File: config.mk
export PLATFORM = ihp-sg13g2
export DESIGN_NAME = fetch_sequencer
export DESIGN_NICKNAME = d
export VERILOG_FILES = /design/src/rtl/seq_pkg.sv /design/src/rtl/ret_stack.sv /design/src/rtl/fetch_sequencer.sv
export SDC_FILE = /design/constraint.sdc
export NUM_CORES = 1
export LEC_CHECK = 0
export BUFFER_PORTS_ARGS = -buffer_cell sg13g2_buf_4
export CAP_MARGIN = 20
export CORE_MARGIN = 25
export CORE_UTILIZATION = 57
export DETAILED_ROUTE_END_ITERATION = 10
export PLACE_DENSITY = 0.81
export SYNTH_ARGS = -nofsm -noshare
export SYNTH_HDL_FRONTEND = slang
export SYNTH_SLANG_ARGS = --single-unit
File: constraint.sdc
create_clock -name CLK -period 1.5 [get_ports CLK]
set_clock_uncertainty 0.05 [all_clocks]
set_input_delay 0.075 -clock CLK [delete_from_list [all_inputs] [get_ports CLK]]
set_output_delay 0.075 -clock CLK [all_outputs]
set_load 0.05 [all_outputs]
File: src/rtl/seq_pkg.sv
`default_nettype none
// +----------------------------------------------------------------------------+
// | Module  : seq_pkg                                                          |
// | Desc    : Shared run-control state encoding and fault codes.               |
// | Rev     : 1.0  initial release                                             |
// +----------------------------------------------------------------------------+
package seq_pkg;

    typedef enum logic [1:0] {
        IDLE  = 2'd0,
        RUN   = 2'd1,
        STALL = 2'd2,
        DONE  = 2'd3
    } state_t;

    localparam logic [1:0] FLT_NONE = 2'b00;
    localparam logic [1:0] FLT_OVF  = 2'b01;
    localparam logic [1:0] FLT_UNF  = 2'b10;
    localparam logic [1:0] FLT_TMO  = 2'b11;

endpackage
`default_nettype wire

File: src/rtl/ret_stack.sv
`default_nettype none
// +----------------------------------------------------------------------------+
// | Module  : ret_stack                                                        |
// | Desc    : Return-address LIFO; push ignored when full, pop when empty.     |
// | Rev     : 1.0  initial release                                             |
// +----------------------------------------------------------------------------+
module ret_stack #(
    parameter int PC_W        = 10,
    parameter int STACK_DEPTH = 4
) (
    input  logic            CLK,
    input  logic            init,
    input  logic            clear,
    input  logic            push,
    input  logic            pop,
    input  logic [PC_W-1:0] din,
    output logic [PC_W-1:0] top,
    output logic            full,
    output logic            empty
);

    localparam int            c_aw   = $clog2(STACK_DEPTH);
    localparam logic [c_aw:0] c_full = (c_aw + 1)'(STACK_DEPTH);
    localparam logic [c_aw:0] c_one  = (c_aw + 1)'(1);

    logic [c_aw:0]     r_cnt;
    logic [PC_W-1:0]   r_mem [STACK_DEPTH];
    logic [c_aw-1:0]   w_top_idx;
    logic              w_do_push;
    logic              w_do_pop;

    assign full      = (r_cnt == c_full);
    assign empty     = (r_cnt == '0);
    assign w_do_push = push && !full && !clear;
    assign w_do_pop  = pop && !empty && !clear;
    assign w_top_idx = r_cnt[c_aw-1:0] - c_aw'(1);
    assign top       = r_mem[w_top_idx];

    always_ff @(posedge CLK or posedge init) begin
        if (init) begin
            r_cnt <= '0;
        end else if (clear) begin
            r_cnt <= '0;
        end else if (w_do_push) begin
            r_cnt <= r_cnt + c_one;
        end else if (w_do_pop) begin
            r_cnt <= r_cnt - c_one;
        end
    end

    // Storage needs no reset: an entry is only ever read below the fill pointer.
    always_ff @(posedge CLK) begin
        if (w_do_push) begin
            r_mem[r_cnt[c_aw-1:0]] <= din;
        end
    end

endmodule
`default_nettype wire

File: src/rtl/fetch_sequencer.sv
`default_nettype none
// +----------------------------------------------------------------------------+
// | Module  : fetch_sequencer                                                  |
// | Desc    : Run-control FSM driving the PC: start, stall, call/ret, halt.    |
// | Rev     : 1.0  initial release                                             |
// +----------------------------------------------------------------------------+
module fetch_sequencer
    import seq_pkg::*;
#(
    parameter int PC_W        = 10,
    parameter int STACK_DEPTH = 4,
    parameter int STALL_LIMIT = 255
) (
    input  logic            CLK,
    input  logic            init,
    input  logic            start,
    input  logic [PC_W-1:0] pc,
    input  logic            pc_halt,
    input  logic            dec_jump,
    input  logic            dec_branch,
    input  logic            cond_flag,
    input  logic            dec_call,
    input  logic            dec_ret,
    input  logic [PC_W-1:0] dec_target,
    input  logic            mem_busy,
    output logic            pc_init,
    output logic            pc_jump_en,
    output logic            pc_branch_en,
    output logic [PC_W-1:0] pc_dest,
    output logic            commit,
    output logic            running,
    output logic            done,
    output logic            fault,
    output logic [1:0]      fault_code
);

    localparam int              c_cw    = $clog2(STALL_LIMIT + 1);
    localparam logic [c_cw-1:0] c_limit = c_cw'(STALL_LIMIT);

    state_t          r_state;
    logic [c_cw-1:0] r_stall_cnt;
    logic            r_fault;
    logic [1:0]      r_fault_code;

    state_t          w_next;
    logic [c_cw-1:0] w_cnt_nxt;
    logic            w_cnt_clr, w_cnt_inc;
    logic            w_set_fault, w_clr_fault;
    logic [1:0]      w_new_code;
    logic            w_push, w_pop, w_stk_clear;
    logic [PC_W-1:0] w_stk_top;
    logic            w_stk_full, w_stk_empty;

    ret_stack #(
        .PC_W        (PC_W),
        .STACK_DEPTH (STACK_DEPTH)
    ) u_stack (
        .CLK   (CLK),
        .init  (init),
        .clear (w_stk_clear),
        .push  (w_push),
        .pop   (w_pop),
        .din   (pc + PC_W'(1)),
        .top   (w_stk_top),
        .full  (w_stk_full),
        .empty (w_stk_empty)
    );

    assign w_cnt_nxt  = (r_stall_cnt == '1) ? r_stall_cnt : r_stall_cnt + c_cw'(1);
    assign running    = (r_state == RUN) || (r_state == STALL);
    assign done       = (r_state == DONE);
    assign fault      = r_fault;
    assign fault_code = r_fault_code;

    always_comb begin
        pc_init      = 1'b0;
        pc_jump_en   = 1'b0;
        pc_branch_en = 1'b0;
        pc_dest      = '0;
        commit       = 1'b0;
        w_next       = r_state;
        w_cnt_clr    = 1'b0;
        w_cnt_inc    = 1'b0;
        w_set_fault  = 1'b0;
        w_clr_fault  = 1'b0;
        w_new_code   = FLT_NONE;
        w_push       = 1'b0;
        w_pop        = 1'b0;
        w_stk_clear  = 1'b0;
        unique case (r_state)
            IDLE: begin
                pc_init = 1'b1;
                if (start) w_next = RUN;
            end
            RUN, STALL: begin
                if (pc_halt) begin
                    pc_jump_en = 1'b1;
                    pc_dest    = pc;
                    w_next     = DONE;
                end else if (mem_busy) begin
                    pc_jump_en = 1'b1;
                    pc_dest    = pc;
                    if (r_state == RUN) begin
                        w_cnt_clr = 1'b1;
                        w_next    = STALL;
                    end else begin
                        w_cnt_inc = 1'b1;
                        if (w_cnt_nxt == c_limit) begin
                            w_set_fault = 1'b1;
                            w_new_code  = FLT_TMO;
                            w_next      = DONE;
                        end
                    end
                end else begin
                    commit = 1'b1;
                    w_next = RUN;
                    // A faulting call/ret does not retire: PC frozen, no writes.
                    if (dec_ret) begin
                        pc_jump_en = 1'b1;
                        if (w_stk_empty) begin
                            commit      = 1'b0;
                            pc_dest     = pc;
                            w_set_fault = 1'b1;
                            w_new_code  = FLT_UNF;
                            w_next      = DONE;
                        end else begin
                            w_pop   = 1'b1;
                            pc_dest = w_stk_top;
                        end
                    end else if (dec_call) begin
                        pc_jump_en = 1'b1;
                        if (w_stk_full) begin
                            commit      = 1'b0;
                            pc_dest     = pc;
                            w_set_fault = 1'b1;
                            w_new_code  = FLT_OVF;
                            w_next      = DONE;
                        end else begin
                            w_push  = 1'b1;
                            pc_dest = dec_target;
                        end
                    end else if (dec_jump) begin
                        pc_jump_en = 1'b1;
                        pc_dest    = dec_target;
                    end else if (dec_branch && cond_flag) begin
                        pc_branch_en = 1'b1;
                    end
                end
            end
            DONE: begin
                if (start) begin
                    pc_init     = 1'b1;
                    w_clr_fault = 1'b1;
                    w_stk_clear = 1'b1;
                    w_next      = RUN;
                end else begin
                    pc_jump_en = 1'b1;
                    pc_dest    = pc;
                end
            end
            default: w_next = IDLE;
        endcase
    end

    always_ff @(posedge CLK or posedge init) begin
        if (init) begin
            r_state      <= IDLE;
            r_stall_cnt  <= '0;
            r_fault      <= 1'b0;
            r_fault_code <= FLT_NONE;
        end else begin
            r_state <= w_next;
            if (w_cnt_clr) begin
                r_stall_cnt <= '0;
            end else if (w_cnt_inc) begin
                r_stall_cnt <= w_cnt_nxt;
            end
            if (w_clr_fault) begin
                r_fault      <= 1'b0;
                r_fault_code <= FLT_NONE;
            end else if (w_set_fault) begin
                r_fault      <= 1'b1;
                r_fault_code <= w_new_code;
            end
        end
    end

endmodule
`default_nettype wire

==> reports/qor.csv, run 1 <==
stage,metric,value,unit
floorplanning,dieArea,22400,um2
logic_synthesis,muxShareOfSynthArea,0.0771,
logic_synthesis,synth-simple-area-share,0.200,
logic_synthesis,synth.cell_area,5650,um2
global_routing,grt_pass1_vias,2629,
detailed_routing,ant_nets,0,
detailed_routing,drt-initial-drc-count,185,
layout,drive_gt1_frac,0.185,
place,pre_cts_ws,0.0700,ns
detailed_routing,num_vias,2698,
layout,num-nets-final,481,
layout,area_delta_synth_final,23.0,%
layout,final_common_cell,dfrbpq_1,
clock_network,clock_latency,0.23,ns
floorplanning,ios,49,
logic_synthesis,yosysSeqAreaShare,0.486,
worst_setup_path,endpoint_kind,output port,
pwr,ir_drop,5690,uV
clock_network,cts.reportedPaths.clkPinSlew,0.05,ns
clock_network,cts_buffers,9,
clock_network,clock_path_buffers,2,
timing,drv_fanout,0,
worst_setup_path,rr_startpoint,r_state[0]$_DFFE_PP0P_,
worst_setup_path,crit_type,register to output port,
detailed_routing,post-route-drc-count,0,
timing,finalMaxSlewViolations,0,
worst_setup_path,endpoint,pc_dest[4],
run_status,outcome,finished clean,
worst_setup_path,cp-startpoint,r_state[0]$_DFFE_PP0P_,
global_routing,antenna_found_initial,0,
worst_setup_path,rr_worst_depth,7,
clock_network,clock-root-buffer,buf_4,
detailed_routing,wire_per_inst,24.8,um
run,cap_violations,0,
logic_synthesis,synth.avg_cell_area,16.9,um2
layout,diodes,0,
timing,worst_slack,0.0609,ns
floorplanning,start_util,0.604,
floorplanning,fp-row-count,25,
timing,rsz0062_at_grt,yes,
clock_network,cts_tree,built,
floorplanning,taps,0,
logic_synthesis,yosysWarnings,1,
logic_synthesis,synth_comb_area_leader,simple AND/OR/NAND/NOR gates,
detailed_routing,dr.pass1.iters,4,
place,routabilityCongestion,0.549,
detailed_routing,finalWirelength,11.1,mm
global_routing,grt_first_pass_wirelength,16.9,mm
clock_network,cts_sinks,56,
layout,final_cell_mix,"54 x dfrbpq_1, 53 x buf_4, 51 x nand2_1",
global_routing,track_usage,0.0679,
worst_setup_path,worstPathRequired,1.37,ns
timing,min_period,1.44,ns
place,io_buffers,48,
pwr,power.total,0.00494,W
hold_path,worstHoldPathType,input pin to async pin,
worst_setup_path,worstReg2RegEnd,u_stack.r_mem[2][1]$_DFFE_PP_,
floorplanning,die_h,150,um
logic_synthesis,syn_inst,334,
global_routing,grt_max_degree,9,
logic_synthesis,synth_compound_area_frac,0.146,
pwr,p_leak,194,nW
detailed_routing,post_drt_via_cell_ratio,6.01,
timing,setup_viol,0,
timing,max_slew_margin,0.887,
place,dp_hpwl,8.76,mm
logic_synthesis,ys_seq_elements,56,
floorplanning,fp.coreArea,9340,um2
logic_synthesis,yosysUniqueCellTypes,31,
logic_synthesis,synthFlopType,dfrbpq_1,
timing,worstMarginPinSlew,0.284,ns
timing,holdWs,0.0657,ns
timing,fmax,0.695,GHz
global_routing,grt_overflow,0,
logic_synthesis,synthXorXnorAreaFrac,0.0257,
timing,fin_crit_sh,0.959,
pwr,power_density,712,nW/um2
worst_setup_path,worst-r2r-setup-slack,0.10,ns
worst_setup_path,worstPathArrival,1.31,ns
worst_setup_path,critPathLaunchType,register,
clock_network,htree_levels,3,
worst_setup_path,cp_max_fo,7,
floorplanning,die_w,150,um
timing,hold_viol,0,
## sequential cells by signal, summed over array words and instances (netlist names)
signal         cells
fault              1
fault_code         2
r_stall_cnt        8
r_state            2
u_stack.r_cnt      3
u_stack.r_mem     40
## cell usage after synthesis (6+ instances only)
cell type | n | share of area
a21o_1 | 12 | 0.027
a21oi_1 | 19 | 0.031
o21ai_1 | 49 | 0.079
and2_1 | 6 | 0.0096
nand2_1 | 52 | 0.067
nor3_1 | 7 | 0.011
nand3_1 | 15 | 0.024
inv_1 | 19 | 0.018
mux4_1 | 10 | 0.067
dfrbpq_1 | 56 | 0.49
nor2_1 | 20 | 0.026
buf_2 | 6 | 0.0096
## final cells by class
type | instances | area (um2)
sequential | 56 | 2750
multi-input combinational | 238 | 2550
fill | 412 | 2400
timing repair buffer | 86 | 1120
tie | 40 | 290
clock buffer | 9 | 131
inverter | 20 | 111
## per-stage QoR
step,TNS (ns),util,area [um2],instances
after global placement,0,0.708,6610,431
after floorplan,0,-,5930,373
after global routing,-0.339,0.743,6950,449
after CTS,0,0.726,6780,442
final,0,0.743,6950,449
after detailed placement,0,0.708,6610,431
## repair_timing
item | in CTS | in global routing
pin swaps | 3 | 3
setup buffers | 1 | 7
gates cloned | 0 | 0
setup endpoints to repair | 10 | 27
hold buffers | 1 | 0
resized for setup | 7 | 15
endpoints found under the hold margin | 1 | 0
## where the power goes
part	internal (W)	switching (W)	total, W
Combinational	0.000829	0.000972	0.00180
Sequential	0.00250	0.000130	0.00263
Clock	0.000221	0.000295	0.000516
Total	0.00355	0.00140	0.00494
## how the worst min path moves through the flow
stage / to / slack [ns] / depth (start not counted)
3_3_place_gp: fault$_DFFE_PP0P_ / 0.20 / 2
6_report: r_stall_cnt[0]$_DFFE_PP0P_ / 0.07 / 2
2_1_floorplan: fault$_DFFE_PP0P_ / 0.10 / 1
3_5_place_dp: fault$_DFFE_PP0P_ / 0.20 / 2
5_1_grt: r_stall_cnt[0]$_DFFE_PP0P_ / 0.05 / 2
4_1_cts: r_stall_cnt[0]$_DFFE_PP0P_ / 0.06 / 2
## worst max-delay path, stage by stage (launching register included)
cell,delay (ns)
dfrbpq_2,0.20
xnor2_1,0.16
nor4_2,0.21
buf_4,0.18
nand2_1,0.07
o21ai_1,0.06
a21o_1,0.12
buf_8,0.10
## routing by layer
| metal | wire length [um] | part of all wire | track usage | up-vias |
|---|---|---|---|---|
| Metal1 | - | - | - | 1403 |
| Metal2 | 6020 | 0.54 | 0.180 | 1236 |
| Metal3 | 4780 | 0.43 | 0.0999 | 57 |
| Metal4 | 287 | 0.026 | 0.00146 | 2 |
| Metal5 | 44 | 0.0040 | 0 | - |
## logic make-up after synthesis
logic type             after synthesis
AO/OA/AOI/OAI                       85
flip-flops                          56
buffers and inverters               39
AND/OR/NAND/NOR                    130
XOR/XNOR                            10
other                                1
multiplexers                        13
(Power assumes the default switching activity.)
==> run 2, diff against run 1 <==
Settings changed: RECOVER_POWER set to 50.
==> reports/qor.csv, run 2 (synthesized netlist as in run 1, its figures left out) <==
stage,metric,value,unit
run_status,outcome,finished clean,
layout,area_delta_synth_final,22.6,%
worst_setup_path,endpoint_kind,output port,
layout,num-nets-final,481,
worst_setup_path,slowest_stage,nor4_2,
global_routing,grt_max_degree,9,
layout,diodes,0,
layout,seq_area,2750,um2
detailed_routing,post-route-drc-count,0,
worst_setup_path,critPathLaunchType,register,
worst_setup_path,cp_max_fo,7,
timing,worstMarginPinSlew,0.283,ns
hold_path,min_to,u_stack.r_mem[1][9]$_DFFE_PP_,
place,dpl-instance-area,6610,um2
pwr,power.total,0.00492,W
layout,final_common_cell,dfrbpq_1,
floorplanning,ios,49,
floorplanning,fp-row-count,25,
layout,fin_area,6920,um2
clock_network,cts_sinks,56,
clock_network,htree_levels,3,
timing,max_slew_margin,0.887,
clock_network,clock-root-buffer,buf_4,
clock_network,clock_path_buffers,2,
worst_setup_path,worstReg2RegEnd,u_stack.r_mem[2][1]$_DFFE_PP_,
timing,drv_fanout,0,
detailed_routing,finalWirelength,11.1,mm
clock_network,cts.reportedPaths.clkPinSlew,0.05,ns
timing,finalMaxSlewViolations,0,
worst_setup_path,crit_type,register to output port,
floorplanning,dieArea,22400,um2
detailed_routing,post_drt_via_cell_ratio,6.02,
worst_setup_path,cp_top_family,simple AND/OR/NAND/NOR gates,
worst_setup_path,crit_buf_inv,2,
worst_setup_path,worstPathArrival,1.31,ns
timing,holdWs,0.110,ns
worst_setup_path,path_cells,xnor2_1 -> nor4_2 -> buf_4 -> nand2_1 -> o21ai_1 -> a21o_1 -> buf_8,
place,io_buffers,48,
timing,setup_viol,0,
timing,min_period,1.44,ns
worst_setup_path,rr_worst_depth,7,
clock_network,cts_tree,built,
worst_setup_path,cp-startpoint,r_state[0]$_DFFE_PP0P_,
timing,worst_slack,0.0629,ns
run,cap_violations,0,
pwr,power_density,711,nW/um2
timing,fmax,0.696,GHz
place,routabilityCongestion,0.549,
floorplanning,die_w,150,um
detailed_routing,wire_per_inst,24.8,um
floorplanning,taps,0,
detailed_routing,dr.pass1.iters,5,
timing,hold_viol,0,
timing,rsz0062_at_grt,yes,
hold_path,worstHoldPathCells,3,
clock_network,cts_buffers,9,
pwr,ir_drop,5680,uV
detailed_routing,ant_nets,0,
global_routing,grt_first_pass_wirelength,16.9,mm
floorplanning,die_h,150,um
layout,drive_gt1_frac,0.176,
place,pre_cts_ws,0.0700,ns
global_routing,grt_pass1_vias,2629,
clock_network,clock_latency,0.23,ns
layout,fillCellCount,415,
hold_path,worstHoldPathType,input pin to register,
worst_setup_path,worst-r2r-setup-slack,0.11,ns
layout,largest_reg_flops,40,
place,dp_hpwl,8.76,mm
detailed_routing,num_vias,2705,
global_routing,antenna_found_initial,0,
worst_setup_path,rr_startpoint,r_state[0]$_DFFE_PP0P_,
layout,multiInputGateArea,2550,um2
pwr,p_leak,195,nW
hold_path,min_from,pc[9],
worst_setup_path,cpPeakStageDelay,0.21,ns
global_routing,grt_overflow,0,
floorplanning,fp.coreArea,9340,um2
timing,fin_crit_sh,0.958,
global_routing,track_usage,0.0679,
floorplanning,start_util,0.604,
layout,final_cell_mix,"54 x dfrbpq_1, 51 x nand2_1, 49 x o21ai_1, 49 x buf_4, 40 x tiehi",
detailed_routing,drt-initial-drc-count,176,
worst_setup_path,worstPathRequired,1.37,ns
## run 2: through the flow
stage	cells	util	setup TNS, ns
final	449	0.741	0
after global routing	449	0.741	-0.339
after CTS	442	0.726	0
after detailed placement	431	0.708	0
after global placement	431	0.708	0
after floorplan	373	-	0
## run 2: layer usage
layer / track usage / wire (um) / vias up
Metal5: 0 / 49 / -
Metal4: 0.00146 / 438 / 4
Metal3: 0.0999 / 4770 / 71
Metal2: 0.180 / 5870 / 1226
Metal1: - / - / 1404
## run 2: report_power, final
part | switching (W) | internal (W) | total (W)
Sequential | 0.000128 | 0.00250 | 0.00263
Clock | 0.000296 | 0.000222 | 0.000518
Combinational | 0.000967 | 0.000814 | 0.00178
## run 2: final cells by class
class | count | share of cell area
flip-flops and latches | 56 | 0.397
multi-input cells | 238 | 0.368
repair buffers | 86 | 0.158
tie cells | 40 | 0.0419
clock buffers | 9 | 0.0189
inverters | 20 | 0.0160
## run 2: timing repair
action / in CTS / in global routing
setup buffers: 1 / 7
endpoints found under the setup margin: 10 / 27
pin swaps: 3 / 3
cloned: 0 / 0
hold buffers: 1 / 0
gates resized for setup: 7 / 15
hold endpoints to repair: 1 / 0
## run 2: how the worst max path moves through the flow
stage / endpoint / slack (ns) / cells past startpoint
CTS: pc_dest[0] / 0.007 / 7
global route: pc_dest[4] / -0.05 / 7
detailed placement: u_stack.r_mem[3][4]$_DFFE_PP_ / 0.07 / 6
finish: pc_dest[4] / 0.06 / 7
global placement: u_stack.r_mem[3][1]$_DFFE_PP_ / 0.14 / 6
floorplan: u_stack.r_mem[1][7]$_DFFE_PP_ / 0.20 / 8
## run 2: worst reg2reg max path, stage delays in order, from the launching register on
cell and delay [ns]:
dfrbpq_2 0.20, xnor2_1 0.16, inv_2 0.08, and4_1 0.25, and3_2 0.23, buf_1 0.18
nor2_1 0.06, a21oi_1 0.07
==> run 3, diff against run 2 <==
Settings changed: ABC_AREA set to 1, PLACE_DENSITY 0.81 to 0.82.
==> reports/qor.csv, run 3 <==
stage,metric,value,unit
timing,setup_viol,0,
detailed_routing,post_drt_via_cell_ratio,5.80,
global_routing,grt_pass1_vias,2654,
worst_setup_path,worstReg2RegEnd,u_stack.r_mem[3][4]$_DFFE_PP_,
worst_setup_path,crit_buf_inv,2,
logic_synthesis,synth_top_area_share,0.504,
clock_network,cts_tree,built,
clock_network,cts.reportedPaths.clkPinSlew,0.05,ns
global_routing,grt_overflow,0,
detailed_routing,num_vias,2727,
detailed_routing,ant_nets,0,
pwr,share_seq_of_total_power,0.552,
pwr,ir_drop,13300,uV
timing,drv_fanout,0,
logic_synthesis,ys_seq_elements,56,
detailed_routing,post-route-drc-count,0,
place,routabilityCongestion,0.505,
layout,diodes,0,
timing,fin_crit_sh,0.971,
pwr,p_leak,192,nW
logic_synthesis,yosysUniqueCellTypes,28,
layout,final_cell_mix,"55 x buf_4, 52 x dfrbpq_1, 47 x a21oi_1",
worst_setup_path,crit_type,register to output port,
clock_network,htree_levels,3,
hold_path,worstHoldPathCells,3,
worst_setup_path,cp_top_family,simple AND/OR/NAND/NOR gates,
worst_setup_path,cp_common_cell,nand3_1,
timing,max_slew_margin,0.872,
worst_setup_path,slowest_stage,dfrbpq_2,
global_routing,track_usage,0.0690,
worst_setup_path,endpoint,pc_dest[3],
logic_synthesis,synth_area_leaders,"dfrbpq_1 50%, a21oi_1 7.8%, mux2_1 6.7%",
run,cap_violations,0,
floorplanning,taps,0,
logic_synthesis,synth.cell_area,5440,um2
worst_setup_path,worstPathRequired,1.37,ns
layout,largest_reg_flops,40,
clock_network,cts_sinks,56,
logic_synthesis,syn_inst,348,
worst_setup_path,cp-startpoint,u_stack.r_cnt[1]$_DFFE_PP0P_,
logic_synthesis,synth_top_area_cell,dfrbpq_1,
detailed_routing,finalWirelength,10.9,mm
pwr,p_sw,0.00170,W
worst_setup_path,endpoint_kind,output port,
logic_synthesis,synthFlopType,dfrbpq_1,
worst_setup_path,worst-r2r-setup-slack,0.14,ns
timing,fmax,0.687,GHz
clock_network,clock_latency,0.23,ns
timing,worstMarginPinSlew,0.320,ns
place,io_buffers,48,
place,dpl-instance-area,6540,um2
run_status,outcome,finished clean,
worst_setup_path,critical_path_depth,9,
detailed_routing,drt-initial-drc-count,176,
floorplanning,fp.coreArea,9160,um2
worst_setup_path,rr_startpoint,r_state[0]$_DFFE_PP0P_,
logic_synthesis,yosysMostFrequentCell,dfrbpq_1,
floorplanning,dieArea,21800,um2
floorplanning,ios,49,
layout,drive_gt1_frac,0.172,
floorplanning,start_util,0.594,
detailed_routing,wire_per_inst,23.3,um
layout,fin_area,6800,um2
layout,area_delta_synth_final,24.9,%
pwr,p_clk_frac,0.095,
layout,final_common_cell,buf_4,
pwr,power.internal,0.00383,W
worst_setup_path,rr_worst_depth,7,
worst_setup_path,worstPathArrival,1.33,ns
detailed_routing,dr.pass1.iters,6,
floorplanning,die_h,148,um
place,dp_hpwl,8.82,mm
clock_network,cts_buffers,9,
pwr,power_density,814,nW/um2
hold_path,worstHoldPathType,input pin to register,
layout,fillCellCount,406,
global_routing,grt_first_pass_wirelength,17.0,mm
logic_synthesis,yosysSeqAreaShare,0.504,
floorplanning,fp-row-count,25,
worst_setup_path,cp_max_fo,5,
pwr,combPwrFrac,0.353,
worst_setup_path,critPathLaunchType,register,
logic_synthesis,yosysWarnings,1,
global_routing,antenna_found_initial,0,
timing,finalMaxSlewViolations,0,
global_routing,grt_max_degree,9,
logic_synthesis,synth.avg_cell_area,15.6,um2
worst_setup_path,cpPeakStageDelay,0.20,ns
clock_network,clock_path_buffers,2,
pwr,power.total,0.00553,W
floorplanning,die_w,148,um
timing,hold_viol,0,
timing,min_period,1.46,ns
timing,rsz0062_at_grt,yes,
clock_network,clock-root-buffer,buf_4,
layout,num-nets-final,502,
logic_synthesis,synthTopCellsByCount,"56 x dfrbpq_1, 47 x a21oi_1, 43 x nand2_1",
pwr,power.share.switching,0.308,
worst_setup_path,path_cells,nor2_2 -> nand3_1 -> nand2b_1 -> nand3_1 -> nand2_1 -> and2_2 -> buf_1 -> o21ai_1 -> buf_4,
[run 3: cell count changes in the layout (fill, tap and decap cells not counted), sizes merged, moves of 5 or more]
cell   delta
mux4     -10
a22oi    +16
mux2     +17
a21o      -9
nand2     -8
inv      +22
a21oi    +28
and2      -5
or2       -5
o21ai    -23
nor2     +16
[run 3: logic make-up after synthesis]
kind of cell | count (synthesis) | share of synthesized area
and+or+nand+nor | 114 | 0.175
DFF | 56 | 0.504
other | 1 | 0.00133
buffers and inverters | 52 | 0.0607
xor gates and xnor gates | 8 | 0.0213
muxes | 20 | 0.0667
AOI/OAI and AO/OA | 97 | 0.171
[run 3: cell type report]
cell class / count / area, um2 / area share
flip-flops and latches: 56 / 2750 / 0.405
tie cells: 40 / 290 / 0.0427
clock buffers: 9 / 131 / 0.0192
inverters: 42 / 232 / 0.0342
multi-input cells: 239 / 2380 / 0.350
repair buffers: 84 / 1010 / 0.149
[run 3: how the worst min path moves through the flow]
stage,start,slack [ns],endpoint
after global routing,pc_halt,0.01,r_stall_cnt[7]$_DFFE_PP0P_
after detailed placement,pc[0],0.22,u_stack.r_mem[0][0]$_DFFE_PP_
after global placement,pc[0],0.21,u_stack.r_mem[1][0]$_DFFE_PP_
final,pc_halt,0.03,r_stall_cnt[7]$_DFFE_PP0P_
after CTS,pc_halt,0.02,r_stall_cnt[7]$_DFFE_PP0P_
after floorplan,pc_halt,0.16,r_stall_cnt[7]$_DFFE_PP0P_
[run 3: power groups by stage]
stage	clock network, W	logic (W)	registers [W]
final	0.000527	0.00195	0.00305
after global routing	0.000599	0.00212	0.00310
after CTS	0.000539	0.00192	0.00304
after detailed placement	0	0.00185	0.00308
after global placement	0	0.00181	0.00306
after floorplan	0	0.00120	0.00303
[run 3: layer usage]
metal   vias to the layer above  wire length [um]  GRT usage
Metal5                        -                22          0
Metal4                        2               472   0.000211
Metal3                      100              4460      0.105
Metal1                     1431                 -          -
Metal2                     1194              5980      0.180
[run 3: worst reg2reg max path, stage by stage (launching register included)]
cell	delay (ns)
dfrbpq_2	0.21
xnor2_1	0.13
nor2_2	0.12
nand2_2	0.14
inv_1	0.07
nand2_1	0.16
buf_1	0.20
mux2_1	0.17
[run 3: stage by stage]
stage | hold slack [ns] | setup TNS [ns] | setup slack [ns] | utilization | std cells
global route | 0.0140 | -0.557 | -0.0671 | 0.742 | 470
global placement | 0.209 | 0 | 0.124 | 0.714 | 450
CTS | 0.0191 | 0 | 0.00479 | 0.736 | 464
floorplan | 0.160 | 0 | 0.0424 | - | 387
finish | 0.0257 | 0 | 0.0441 | 0.742 | 470
detailed placement | 0.216 | 0 | 0.0691 | 0.714 | 450
[run 3: timing repair]
action,CTS,global route
gates cloned,0,0
endpoints found under the setup margin,10,11
hold endpoints to repair,4,0
setup buffers,4,6
pin swaps,3,8
gates resized for setup,7,9
hold buffers,1,0
